**src/rtl/stud_ds_demodulator_pkg.sv**
```systemverilog
// Shared constants for the delta-sigma demodulator: CIC geometry, OSR codes
// and the OSR-code to log2(R) lookup.
package stud_ds_demodulator_pkg;

    localparam int CIC_ORDER = 3;
    localparam int ACC_W     = 26;

    localparam logic [1:0] OSR_32  = 2'b00;
    localparam logic [1:0] OSR_64  = 2'b01;
    localparam logic [1:0] OSR_128 = 2'b10;
    localparam logic [1:0] OSR_256 = 2'b11;

    function automatic logic [3:0] osrLog2(input logic [1:0] osr);
        logic [3:0] k;
        case (osr)
            OSR_32:  k = 4'd5;
            OSR_64:  k = 4'd6;
            OSR_128: k = 4'd7;
            default: k = 4'd8;
        endcase
        return k;
    endfunction

endpackage

```
**src/rtl/stud_ds_demodulator_cic.sv**
```systemverilog
// Third-order CIC decimator for a +/-1 bitstream. It emits a one-cycle strobe
// per window once the comb chain has seen two full windows since reset/clear.
module stud_ds_demodulator_cic
    import stud_ds_demodulator_pkg::*;
(
    input  logic                    clk_i,
    input  logic                    rst_i,
    input  logic                    clear_i,
    input  logic                    ds_i,
    input  logic [3:0]              k_i,
    output logic signed [ACC_W-1:0] y_o,
    output logic                    yStb_o
);

    logic signed [ACC_W-1:0] x;
    logic signed [ACC_W-1:0] integ1_q, integ2_q, integ3_q;
    logic signed [ACC_W-1:0] integ1_d, integ2_d, integ3_d;
    logic signed [ACC_W-1:0] dly1_q, dly2_q, dly3_q;
    logic signed [ACC_W-1:0] comb1, comb2, comb3;
    logic signed [ACC_W-1:0] y_q;
    logic [7:0]              cnt_q, cnt_d, cntMax;
    logic [1:0]              warmCnt_q;
    logic                    yStb_q;
    logic                    tick;

    // Integrators are chained combinationally so the tick sample includes this cycle's bit.
    always_comb begin
        x        = {{(ACC_W-1){~ds_i}}, 1'b1};
        integ1_d = integ1_q + x;
        integ2_d = integ2_q + integ1_d;
        integ3_d = integ3_q + integ2_d;
        comb1    = integ3_d - dly1_q;
        comb2    = comb1 - dly2_q;
        comb3    = comb2 - dly3_q;
        cntMax   = (8'd1 << k_i) - 8'd1;
        tick     = (cnt_q == cntMax);
        cnt_d    = tick ? 8'd0 : cnt_q + 8'd1;
    end

    always_ff @(posedge clk_i) begin
        if (rst_i || clear_i) begin
            integ1_q  <= '0;
            integ2_q  <= '0;
            integ3_q  <= '0;
            dly1_q    <= '0;
            dly2_q    <= '0;
            dly3_q    <= '0;
            y_q       <= '0;
            cnt_q     <= '0;
            warmCnt_q <= '0;
            yStb_q    <= 1'b0;
        end else begin
            integ1_q <= integ1_d;
            integ2_q <= integ2_d;
            integ3_q <= integ3_d;
            cnt_q    <= cnt_d;
            yStb_q   <= 1'b0;
            if (tick) begin
                dly1_q <= integ3_d;
                dly2_q <= comb1;
                dly3_q <= comb2;
                y_q    <= comb3;
                if (warmCnt_q == 2'd2) begin
                    yStb_q <= 1'b1;
                end else begin
                    warmCnt_q <= warmCnt_q + 2'd1;
                end
            end
        end
    end

    assign y_o    = y_q;
    assign yStb_o = yStb_q;

endmodule

```
**src/rtl/stud_ds_demodulator.sv**
```systemverilog
// Delta-sigma bitstream to PCM: OSR-change detection, scaling with saturation,
// and a single-entry valid/ready hold register with overrun reporting.
module stud_ds_demodulator
    import stud_ds_demodulator_pkg::*;
#(
    parameter int AUDIO_WIDTH = 16
) (
    input  logic                          clk_i,
    input  logic                          rst_i,
    input  logic                          ds_i,
    input  logic [1:0]                    osr_i,
    output logic signed [AUDIO_WIDTH-1:0] audio_o,
    output logic                          audio_valid_o,
    input  logic                          audio_rdy_i,
    output logic                          overrun_o
);

    localparam logic signed [ACC_W-1:0] SAT_POS = ACC_W'(2**(AUDIO_WIDTH-1) - 1);
    localparam logic signed [ACC_W-1:0] SAT_NEG = ACC_W'(-(2**(AUDIO_WIDTH-1)));

    logic [1:0]                    osr_q;
    logic                          osrChange;
    logic [3:0]                    k;
    logic [4:0]                    shiftAmt;
    logic signed [ACC_W-1:0]       y;
    logic signed [ACC_W-1:0]       shifted;
    logic                          yStb;
    logic signed [AUDIO_WIDTH-1:0] scaled;
    logic signed [AUDIO_WIDTH-1:0] sample_q;
    logic                          sampleVld_q;
    logic signed [AUDIO_WIDTH-1:0] audio_q, audio_d;
    logic                          valid_q, valid_d;
    logic                          overrun_q, overrun_d;

    assign osrChange = (osr_i != osr_q);
    assign k         = osrLog2(osr_q);

    stud_ds_demodulator_cic u_cic (
        .clk_i   (clk_i),
        .rst_i   (rst_i),
        .clear_i (osrChange),
        .ds_i    (ds_i),
        .k_i     (k),
        .y_o     (y),
        .yStb_o  (yStb)
    );

    // Only +2^(W-1) can exceed the signed range; the negative clamp is a safety net.
    always_comb begin
        shiftAmt = 5'(k) * 5'd3 - 5'(AUDIO_WIDTH - 1);
        shifted  = y >>> shiftAmt;
        if (shifted > SAT_POS) begin
            scaled = SAT_POS[AUDIO_WIDTH-1:0];
        end else if (shifted < SAT_NEG) begin
            scaled = SAT_NEG[AUDIO_WIDTH-1:0];
        end else begin
            scaled = shifted[AUDIO_WIDTH-1:0];
        end
    end

    always_comb begin
        audio_d   = audio_q;
        valid_d   = valid_q;
        overrun_d = 1'b0;
        if (sampleVld_q) begin
            audio_d   = sample_q;
            valid_d   = 1'b1;
            overrun_d = valid_q && !audio_rdy_i;
        end else if (valid_q && audio_rdy_i) begin
            valid_d = 1'b0;
        end
    end

    // The OSR copy tracks the input during reset so release never looks like a change.
    always_ff @(posedge clk_i) begin
        osr_q <= osr_i;
        if (rst_i) begin
            sample_q    <= '0;
            sampleVld_q <= 1'b0;
            audio_q     <= '0;
            valid_q     <= 1'b0;
            overrun_q   <= 1'b0;
        end else begin
            sample_q    <= scaled;
            sampleVld_q <= yStb;
            audio_q     <= audio_d;
            valid_q     <= valid_d;
            overrun_q   <= overrun_d;
        end
    end

    assign audio_o       = audio_q;
    assign audio_valid_o = valid_q;
    assign overrun_o     = overrun_q;

endmodule

```
**config.mk**
```make
export PLATFORM = ihp-sg13g2
export DESIGN_NAME = stud_ds_demodulator
export DESIGN_NICKNAME = d
export VERILOG_FILES = /design/src/rtl/stud_ds_demodulator_pkg.sv /design/src/rtl/stud_ds_demodulator_cic.sv /design/src/rtl/stud_ds_demodulator.sv
export SDC_FILE = /design/constraint.sdc
export NUM_CORES = 1
export LEC_CHECK = 0
export ABC_AREA = 1
export BUFFER_PORTS_ARGS = -buffer_cell sg13g2_buf_2
export CORE_ASPECT_RATIO = 1.4
export CORE_UTILIZATION = 55
export DETAILED_ROUTE_END_ITERATION = 8
export PLACE_DENSITY = 0.78
export SLEW_MARGIN = 20
export SYNTH_ARGS = -nofsm -noshare
export SYNTH_HDL_FRONTEND = slang
export SYNTH_SLANG_ARGS = --single-unit
```
**constraint.sdc**
```tcl
create_clock -name clk_i -period 6.2 [get_ports clk_i]
set_input_delay 0.93 -clock clk_i [delete_from_list [all_inputs] [get_ports clk_i]]
set_output_delay 0.93 -clock clk_i [all_outputs]
set_load 0.05 [all_outputs]
```
==> results of run 1 <==
## repair_timing
action,CTS,global route
gates resized for setup,0,1
setup endpoints to repair,0,3
hold buffers,0,0
setup buffers,0,5
## per-stage QoR
step | hold slack [ns] | TNS [ns]
2_1_floorplan | 0.246 | 0
3_3_place_gp | 0.257 | 0
3_5_place_dp | 0.259 | 0
4_1_cts | 0.266 | 0
5_1_grt | 0.276 | -0.0000160
6_report | 0.262 | 0
## final timing paths
kind                                              startpoint                         end  slack [ns]  cells after the start
worst max register to register  u_cic.integ1_q[0]$_SDFF_PP0_  u_cic.y_o[25]$_SDFFE_PP0P_        1.09                     53
worst min-delay path                 u_cic.yStb_o$_SDFF_PP0_      sampleVld_q$_SDFF_PP0_        0.26                      1
worst min register to register       u_cic.yStb_o$_SDFF_PP0_      sampleVld_q$_SDFF_PP0_        0.26                      1
worst max-delay path                                    ds_i  u_cic.y_o[25]$_SDFFE_PP0P_        0.52                     56
## power by group through the flow
| stage | Clock [W] | Sequential [W] | Combinational [W] |
|---|---|---|---|
| global route | 0.00138 | 0.00209 | 0.00197 |
| detailed placement | 0 | 0.00211 | 0.00171 |
| global placement | 0 | 0.00211 | 0.00166 |
| finish | 0.00131 | 0.00209 | 0.00176 |
| floorplan | 0 | 0.00210 | 0.00143 |
| CTS | 0.00132 | 0.00209 | 0.00173 |
## worst max-delay path, delay by kind of cell
family / cells / cell delay, ns
simple gates: 48 / 3.93
compound gates: 2 / 0.26
xor+xnor: 2 / 0.35
buf+inv: 4 / 0.38
## Yosys cell counts (9+ instances only)
library cell / n
a22oi_1: 15
buf_1: 75
a21oi_1: 90
dfrbpq_1: 230
nand2b_1: 73
a221oi_1: 9
nor2_1: 194
nor3_1: 15
nand3_1: 192
and2_1: 14
xnor2_1: 104
nand2_2: 122
a21o_1: 10
inv_1: 246
nand3b_1: 18
o21ai_1: 173
nor2b_1: 41
nand2_1: 542
xor2_1: 27
## metal layers
layer / track usage / up-vias / wire (µm)
Metal4: 0.000744 / 0 / 1840
Metal3: 0.124 / 342 / 17400
Metal1: - / 7580 / -
Metal2: 0.251 / 6080 / 28400
Metal5: 0 / - / 0
## flip-flops by register name (all words and copies together) (netlist names)
name / cells
u_cic.dly1_q: 26
u_cic.dly2_q: 26
u_cic.dly3_q: 26
u_cic.integ1_q: 26
u_cic.integ2_q: 26
u_cic.integ3_q: 26
u_cic.y_o: 26
audio_o: 16
sample_q: 16
u_cic.cnt_q: 8
osr_q: 2
u_cic.warmCnt_q: 2
audio_valid_o: 1
overrun_o: 1
sampleVld_q: 1
u_cic.yStb_o: 1
## cell type report
| cell class | instances | area, µm² |
|---|---|---|
| fillers | 2752 | 19000 |
| flip-flops and latches | 230 | 11300 |
| inverters | 255 | 1430 |
| repair buffers | 107 | 836 |
| multi-input cells | 1662 | 14900 |
| clock buffers | 41 | 1660 |
| clock inverters | 1 | 7.26 |
| tie cells | 230 | 1670 |
## logic make-up after synthesis
kind of cell    after synthesis  synth area share
other cells                   1          0.000254
compound gates              304             0.102
buf+inv                     351            0.0824
simple gates               1227             0.354
xor+xnor                    131            0.0666
flops                       230             0.395
## layout by cell type (no fill, tap or decap)
cell      Yosys  layout
a21o_1       10      10
buf_2         6      24
buf_16        1      32
nand4_1       7       7
xnor2_1     104     104
nand2_2     122     122
nor2_1      194     194
a22oi_1      15      15
nand2_1     542     542
and2_1       14      14
or2_1         2       2
a21oi_1      90      90
nor2b_2       1       1
nor3_1       15      15
nor2b_1      41      41
o21ai_1     173     173
dfrbpq_1    230     230
buf_1        75      82
inv_1       246     246
a21oi_2       7       7
nand3b_1     18      18
a221oi_1      9       9
nor2_2        6       6
xor2_1       27      27
inv_16        1       1
inv_2         8       9
buf_8         8      10
nand3_1     192     192
tiehi         1     230
nand2b_1     73      73
==> reports/metrics.csv, run 1 <==
stage,metric,value,unit
critical_path,crit end category,register,
clocking,root buffer cell,buf_8,
logic_synthesis,share of the synthesized area in the top cell type,0.395,
timing,slew margin rel.,0.840,
detailed_routing,routed len/inst,18.9,µm
critical_path,kind of critical path,in2reg,
power,Static Leakage,1330,nW
detailed_routing,Via Count,14000,
timing,max-fanout violation count,0,
logic_synthesis,Yosys top cell by area,dfrbpq_1,
grt,initial antenna violation count,0,
placed_design,Routability Congestion,0.459,
grt,vias in the first global route,13400,
clocking,CTS Buffer Depth,3,
die,Starting Density,0.562,
cells_and_area,Diodes inserted,0,
logic_synthesis,Yosys Warn Count,1,
worst_hold_path,Hold Crit Class,reg2reg,
timing,Final Hold Violating Endpoints,0,
logic_synthesis,Post-Syn Area per Cell,12.7,µm²
detailed_routing,remaining antenna violation count after routing,0,
flow_run,MaxCap Viol Count,0,
power,Pint,0.00356,W
critical_path,CP max stage delay,0.21,ns
logic_synthesis,post-synthesis register bit count,230,
grt,GRT Util Overall,0.0909,
die,die area,69300,µm²
die,# IOs,24,
timing,Final Worst Setup Slack,0.517,ns
status,outcome,"finished, final reports clean",
cells_and_area,share of layout cells above drive strength 1,0.0839,
clocking,clock latency at the later pin of the worst-skew pair,0.30,ns
logic_synthesis,ys flop type,dfrbpq_1,
grt,largest net degree at the start of global routing,9,
die,area of the core,50800,µm²
power,Sw Ratio,0.309,
die,num tapcells,0,
detailed_routing,final WL,47.6,mm
timing,clk_skew,0.0106,ns
clocking,clock sinks,230,
grt,grt ovf,0,
placed_design,PortBufs,23,
critical_path,critical path startpoint category,primary input,
logic_synthesis,post-synthesis sequential area ratio,0.395,
cells_and_area,area grow syn2layout,11.4,%
critical_path,most frequent cell on the critical path,nand2_2,
die,Core Rows,70,
cells_and_area,final instance area,31800,µm²
cells_and_area,nets@finish,2530,
timing,worst-margin pin slew,0.401,ns
placed_design,Detailed Place HPWL,37.6,mm
critical_path,crit-path max FO,7,
placed_design,DP Cell Count,2479,
power,P per Cell Area,162,nW/µm²
timing,period utilization,0.917,
critical_path,CP Data Arrival Time,5.87,ns
timing,Setup Viol. Count Final,0,
detailed_routing,Iteration-0 DRC Markers,757,
die,die width,228,µm
power,Total Power,0.00516,W
timing,Pins Over Slew Limit,0,
placed_design,dpl cell area,30100,µm²
detailed_routing,drc violations,0,
power,sequential share of power,0.405,
critical_path,Critical Path Slowest Stage Cell,o21ai_1,
logic_synthesis,synthesized area,28500,µm²
grt,first-pass GRT wire length,78.9,mm
detailed_routing,drt pass-1 iters,5,
clocking,CTS tree,done,
logic_synthesis,Mapped Cells,2244,
logic_synthesis,synth top area cells,"dfrbpq_1, nand2_1, nand3_1",
timing,"Min Clock Period, post-route",5.68,ns
timing,FMAX,176,MHz
power,Max IR drop VDD,0.00769,V
power,power share of the clock group,0.254,
power,Sw Pwr,0.00160,W
clocking,H-tree depth,3,
clocking,CTS clock-pin slew for the worst setup and hold paths,0.03,ns
cells_and_area,Finished Layout Cells,2526,
logic_synthesis,Yosys cell types,31,
die,Die Y,305,µm
power,Combinational Power Share,0.341,
clocking,total CTS buffers,38,
placed_design,Setup WS pre-CTS,0.216,ns
critical_path,Crit path required time,6.38,ns
cells_and_area,post-layout util,0.626,
detailed_routing,vias per cell,5.54,
(Power assumes the default switching activity.)
==> run 2: changes to the inputs <==
Settings changed: CORE_MARGIN from default to 20, HOLD_SLACK_MARGIN from default to 0.15.
Clock period 6.2 ns to 5.7 ns, I/O delays scaled along.
==> reports/metrics.csv, run 2 (synthesized netlist as in run 1, its figures left out) <==
stage,metric,value,unit
critical_path,CP max stage delay,0.18,ns
critical_path,CP Data Arrival Time,5.50,ns
detailed_routing,drc violations,0,
timing,Hold WS,0.255,ns
critical_path,Critical Path Slowest Stage Cell,xor2_1,
timing,"Min Clock Period, post-route",5.33,ns
placed_design,Routability Congestion,0.454,
die,num tapcells,0,
cells_and_area,nets@finish,2596,
timing,Final Hold Violating Endpoints,0,
cells_and_area,most frequent cells in the layout,"nand2_1, inv_1, dfrbpq_1, tiehi, nor2_1",
worst_hold_path,Hold Path Cell Cnt,1,
grt,vias in the first global route,13100,
detailed_routing,routed len/inst,18.8,µm
die,area of the core,50800,µm²
worst_hold_path,beginning of the worst hold path,u_cic.yStb_o$_SDFF_PP0_,
power,Static Leakage,1310,nW
timing,Setup Viol. Count Final,0,
detailed_routing,final WL,48.8,mm
timing,setup TNS,0,ns
detailed_routing,Via Count,14300,
worst_hold_path,Hold Crit Class,reg2reg,
critical_path,most frequent cell on the critical path,nand2_2,
clocking,clock sinks,230,
critical_path,Crit path buffers/inverters,6,
cells_and_area,area grow syn2layout,13.4,%
critical_path,R2R cell count,48,
detailed_routing,remaining antenna violation count after routing,0,
clocking,clock latency at the later pin of the worst-skew pair,0.30,ns
status,outcome,"finished, final reports clean",
worst_hold_path,hold path endpoint,sampleVld_q$_SDFF_PP0_,
clocking,CTS tree,done,
clocking,hold buffers post-CTS,0,
critical_path,Crit path required time,5.87,ns
clocking,total CTS buffers,38,
timing,Pins Over Slew Limit,0,
clocking,root buffer cell,buf_8,
die,die area,72000,µm²
timing,slew margin rel.,0.863,
die,Core Rows,70,
cells_and_area,final instance area,32400,µm²
cells_and_area,post-layout util,0.637,
critical_path,critical path startpoint category,primary input,
grt,initial antenna violation count,0,
grt,largest net degree at the start of global routing,9,
critical_path,crit-path max FO,7,
cells_and_area,Finished Layout Cells,2592,
power,P per Cell Area,177,nW/µm²
clocking,H-tree depth,3,
clocking,CTS clock-pin slew for the worst setup and hold paths,0.02,ns
timing,max-fanout violation count,0,
timing,FMAX,188,MHz
critical_path,FF-to-FF End,u_cic.y_o[24]$_SDFFE_PP0P_,
cells_and_area,Diodes inserted,0,
die,# IOs,24,
detailed_routing,drt pass-1 iters,4,
flow_run,MaxCap Viol Count,0,
timing,clk_skew,0.0107,ns
critical_path,worst r2r src,u_cic.integ1_q[0]$_SDFF_PP0_,
placed_design,PortBufs,23,
critical_path,kind of critical path,in2reg,
critical_path,Crit path depth,51,
detailed_routing,Iteration-0 DRC Markers,804,
grt,first-pass GRT wire length,77.8,mm
power,Max IR drop VDD,0.00777,V
timing,period utilization,0.935,
die,Die Y,310,µm
placed_design,DP Cell Count,2496,
cells_and_area,share of layout cells above drive strength 1,0.0914,
detailed_routing,vias per cell,5.50,
die,Starting Density,0.562,
critical_path,CP top delay family,simple AND/OR/NAND/NOR gates,
grt,grt ovf,0,
grt,GRT Util Overall,0.0873,
placed_design,dpl cell area,30200,µm²
clocking,CTS Buffer Depth,3,
critical_path,crit end category,register,
cells_and_area,"most common cell after layout, fill and taps aside",nand2_1,
placed_design,Detailed Place HPWL,38.1,mm
die,die width,233,µm
timing,worst-margin pin slew,0.342,ns
critical_path,flop2flop setup slack,0.75,ns
run 2: cell count changes in the layout (fill, tap and decap cells not counted), sizes merged:
cell	change
buf	+66
run 2: where the power goes:
part           total, W  internal [W]  switching, W
registers       0.00227       0.00226     0.0000191
clock network   0.00143      0.000931      0.000495
logic           0.00203      0.000766       0.00127
run 2: worst max path at each step:
stage,from,endpoint,slack [ns]
after CTS,ds_i,u_cic.y_o[25]$_SDFFE_PP0P_,0.17
after detailed placement,ds_i,u_cic.y_o[25]$_SDFFE_PP0P_,-0.08
after global routing,ds_i,u_cic.y_o[25]$_SDFFE_PP0P_,-0.07
final,ds_i,u_cic.y_o[24]$_SDFFE_PP0P_,0.37
after floorplan,ds_i,u_cic.y_o[25]$_SDFFE_PP0P_,0.84
after global placement,ds_i,u_cic.y_o[25]$_SDFFE_PP0P_,0.02
run 2: what timing repair did:
item | in CTS | in global routing
endpoints found under the setup margin | 0 | 7
resized for setup | 0 | 21
setup buffers | 0 | 54
run 2: stage by stage:
stage                     total power (W)  setup WS, ns
after CTS                         0.00562         0.175
final                             0.00574         0.372
after floorplan                   0.00384         0.838
after detailed placement          0.00417       -0.0754
after global routing              0.00605       -0.0685
after global placement            0.00412        0.0211
run 2: final cells by class:
type,instances,area [µm²]
Clock buffer,41,1660
Clock inverter,1,7.26
Fill cell,2713,18400
Inverter,255,1430
Multi-Input combinational cell,1662,15000
Sequential cell,230,11300
Tie cell,230,1670
Timing Repair Buffer,173,1370
run 2: per-layer routing:
layer / part of all wire / wire length, µm / track usage / vias to the layer above
Metal1: - / - / - / 7717
Metal5: 0.000061 / 3 / 0 / -
Metal4: 0.045 / 2200 / 0.00184 / 2
Metal2: 0.61 / 29600 / 0.253 / 6176
Metal3: 0.35 / 17000 / 0.112 / 366
==> run 3: changes to the inputs <==
Settings changed: CTS_BUF_LIST from default to sg13g2_buf_2.
==> reports/metrics.csv, run 3 (synthesized netlist as in run 1, its figures left out) <==
stage,metric,value,unit
status,outcome,"finished, final reports clean",
cells_and_area,final instance area,31100,µm²
timing,Setup Viol. Count Final,0,
die,num tapcells,0,
clocking,H-tree depth,3,
grt,vias in the first global route,13200,
cells_and_area,share of layout cells above drive strength 1,0.0940,
timing,worst-margin pin slew,0.309,ns
cells_and_area,"most common cell after layout, fill and taps aside",nand2_1,
detailed_routing,vias per cell,5.42,
timing,Pins Over Slew Limit,0,
critical_path,kind of critical path,in2reg,
detailed_routing,Metal4 wire length,2.15,mm
timing,max-fanout violation count,0,
detailed_routing,drc violations,0,
timing,Final Hold Violating Endpoints,0,
detailed_routing,remaining antenna violation count after routing,0,
clocking,root buffer cell,buf_2,
timing,slew margin rel.,0.877,
placed_design,Detailed Place HPWL,38.1,mm
critical_path,critical path startpoint category,primary input,
die,area of the core,50800,µm²
critical_path,Critical Path Slowest Stage Cell,xnor2_1,
cells_and_area,Diodes inserted,0,
power,Static Leakage,1340,nW
clocking,CTS clock-pin slew for the worst setup and hold paths,0.06,ns
worst_hold_path,Hold Crit Class,reg2reg,
die,Core Rows,70,
detailed_routing,Iteration-0 DRC Markers,709,
grt,Metal4 Usage GRT,0.00159,
grt,GR Util Metal3,0.112,
placed_design,PortBufs,23,
die,die area,72000,µm²
critical_path,crit-path max FO,7,
die,die width,233,µm
clocking,clock latency at the later pin of the worst-skew pair,0.48,ns
critical_path,CP max stage delay,0.21,ns
cells_and_area,area grow syn2layout,8.96,%
grt,largest net degree at the start of global routing,9,
power,P per Cell Area,156,nW/µm²
grt,GRT Util Overall,0.0867,
clocking,CTS tree,done,
timing,setup TNS,0,ns
timing,Final Worst Setup Slack,0.426,ns
detailed_routing,final WL,47.8,mm
cells_and_area,nets@finish,2581,
die,# IOs,24,
cells_and_area,most frequent cells in the layout,"nand2_1, inv_1, dfrbpq_1, tiehi, nor2_1",
grt,GR peak layer,Metal2,
clocking,CTS Buffer Depth,3,
timing,clk_skew,0.0355,ns
die,Starting Density,0.562,
detailed_routing,Metal3 routed WL,17.0,mm
detailed_routing,drt pass-1 iters,5,
power,Max IR drop VDD,0.00811,V
grt,grt ovf,0,
placed_design,dpl cell area,30200,µm²
flow_run,MaxCap Viol Count,0,
timing,period utilization,0.925,
detailed_routing,Via Count,14100,
critical_path,crit end category,register,
placed_design,Routability Congestion,0.454,
grt,first-pass GRT wire length,77.7,mm
grt,Metal2 Track Usage GR,0.249,
placed_design,Setup WS pre-CTS,-0.0754,ns
clocking,clock sinks,230,
clocking,total CTS buffers,62,
critical_path,CP Data Arrival Time,5.63,ns
die,Die Y,310,µm
grt,initial antenna violation count,1,
timing,RSZ-0062 raised after global routing,no,
clocking,hold buffers post-CTS,0,
detailed_routing,routed len/inst,18.4,µm
timing,"Min Clock Period, post-route",5.27,ns
detailed_routing,Metal2 WL,28.7,mm
timing,FMAX,190,MHz
critical_path,Crit path required time,6.05,ns
## run 3: layout make-up
| cell class | count | area, µm² |
|---|---|---|
| Fill cell | 2849 | 19700 |
| Multi-Input combinational cell | 1662 | 14900 |
| Sequential cell | 230 | 11300 |
| Tie cell | 230 | 1670 |
| Inverter | 255 | 1430 |
| Timing Repair Buffer | 134 | 1050 |
| Clock buffer | 65 | 590 |
| Clock inverter | 30 | 172 |
## run 3: stage by stage
step / cells / hold slack [ns] / power, W / utilization
2_1_floorplan: 2473 / 0.246 / 0.00384 / -
3_3_place_gp: 2496 / 0.256 / 0.00412 / 0.594
3_5_place_dp: 2496 / 0.255 / 0.00417 / 0.594
4_1_cts: 2591 / 0.276 / 0.00481 / 0.609
5_1_grt: 2606 / 0.290 / 0.00516 / 0.612
6_report: 2606 / 0.274 / 0.00485 / 0.612
## run 3: metal layers
| layer | up-vias | share of wire |
|---|---|---|
| Metal5 | - | 0.00029 |
| Metal4 | 2 | 0.045 |
| Metal3 | 397 | 0.36 |
| Metal2 | 6019 | 0.60 |
| Metal1 | 7705 | - |
## run 3: report_power, final
group          switching [W]  total [W]  internal (W)
sequential         0.0000192    0.00225       0.00224
clock               0.000414   0.000655      0.000240
combinational        0.00123    0.00194      0.000713
total                0.00166    0.00485       0.00319
## run 3: repair_timing
action | in CTS | in global routing
endpoints found under the setup margin | 0 | 3
setup buffers | 0 | 15
resized for setup | 0 | 1
## run 3: worst max-delay path: cells and delay by family
family	cells	cell delay [ns]
buf+inv	2	0.27
simple gates	45	3.76
xor+xnor	4	0.68
compound gates	1	0.09
## run 3: final timing paths
kind | depth (start not counted) | slack (ns) | end | from
max | 52 | 0.43 | u_cic.y_o[25]$_SDFFE_PP0P_ | ds_i
max reg2reg | 52 | 0.73 | u_cic.y_o[25]$_SDFFE_PP0P_ | u_cic.integ1_q[1]$_SDFF_PP0_
min reg2reg | 1 | 0.27 | sampleVld_q$_SDFF_PP0_ | u_cic.yStb_o$_SDFF_PP0_
min | 1 | 0.27 | sampleVld_q$_SDFF_PP0_ | u_cic.yStb_o$_SDFF_PP0_
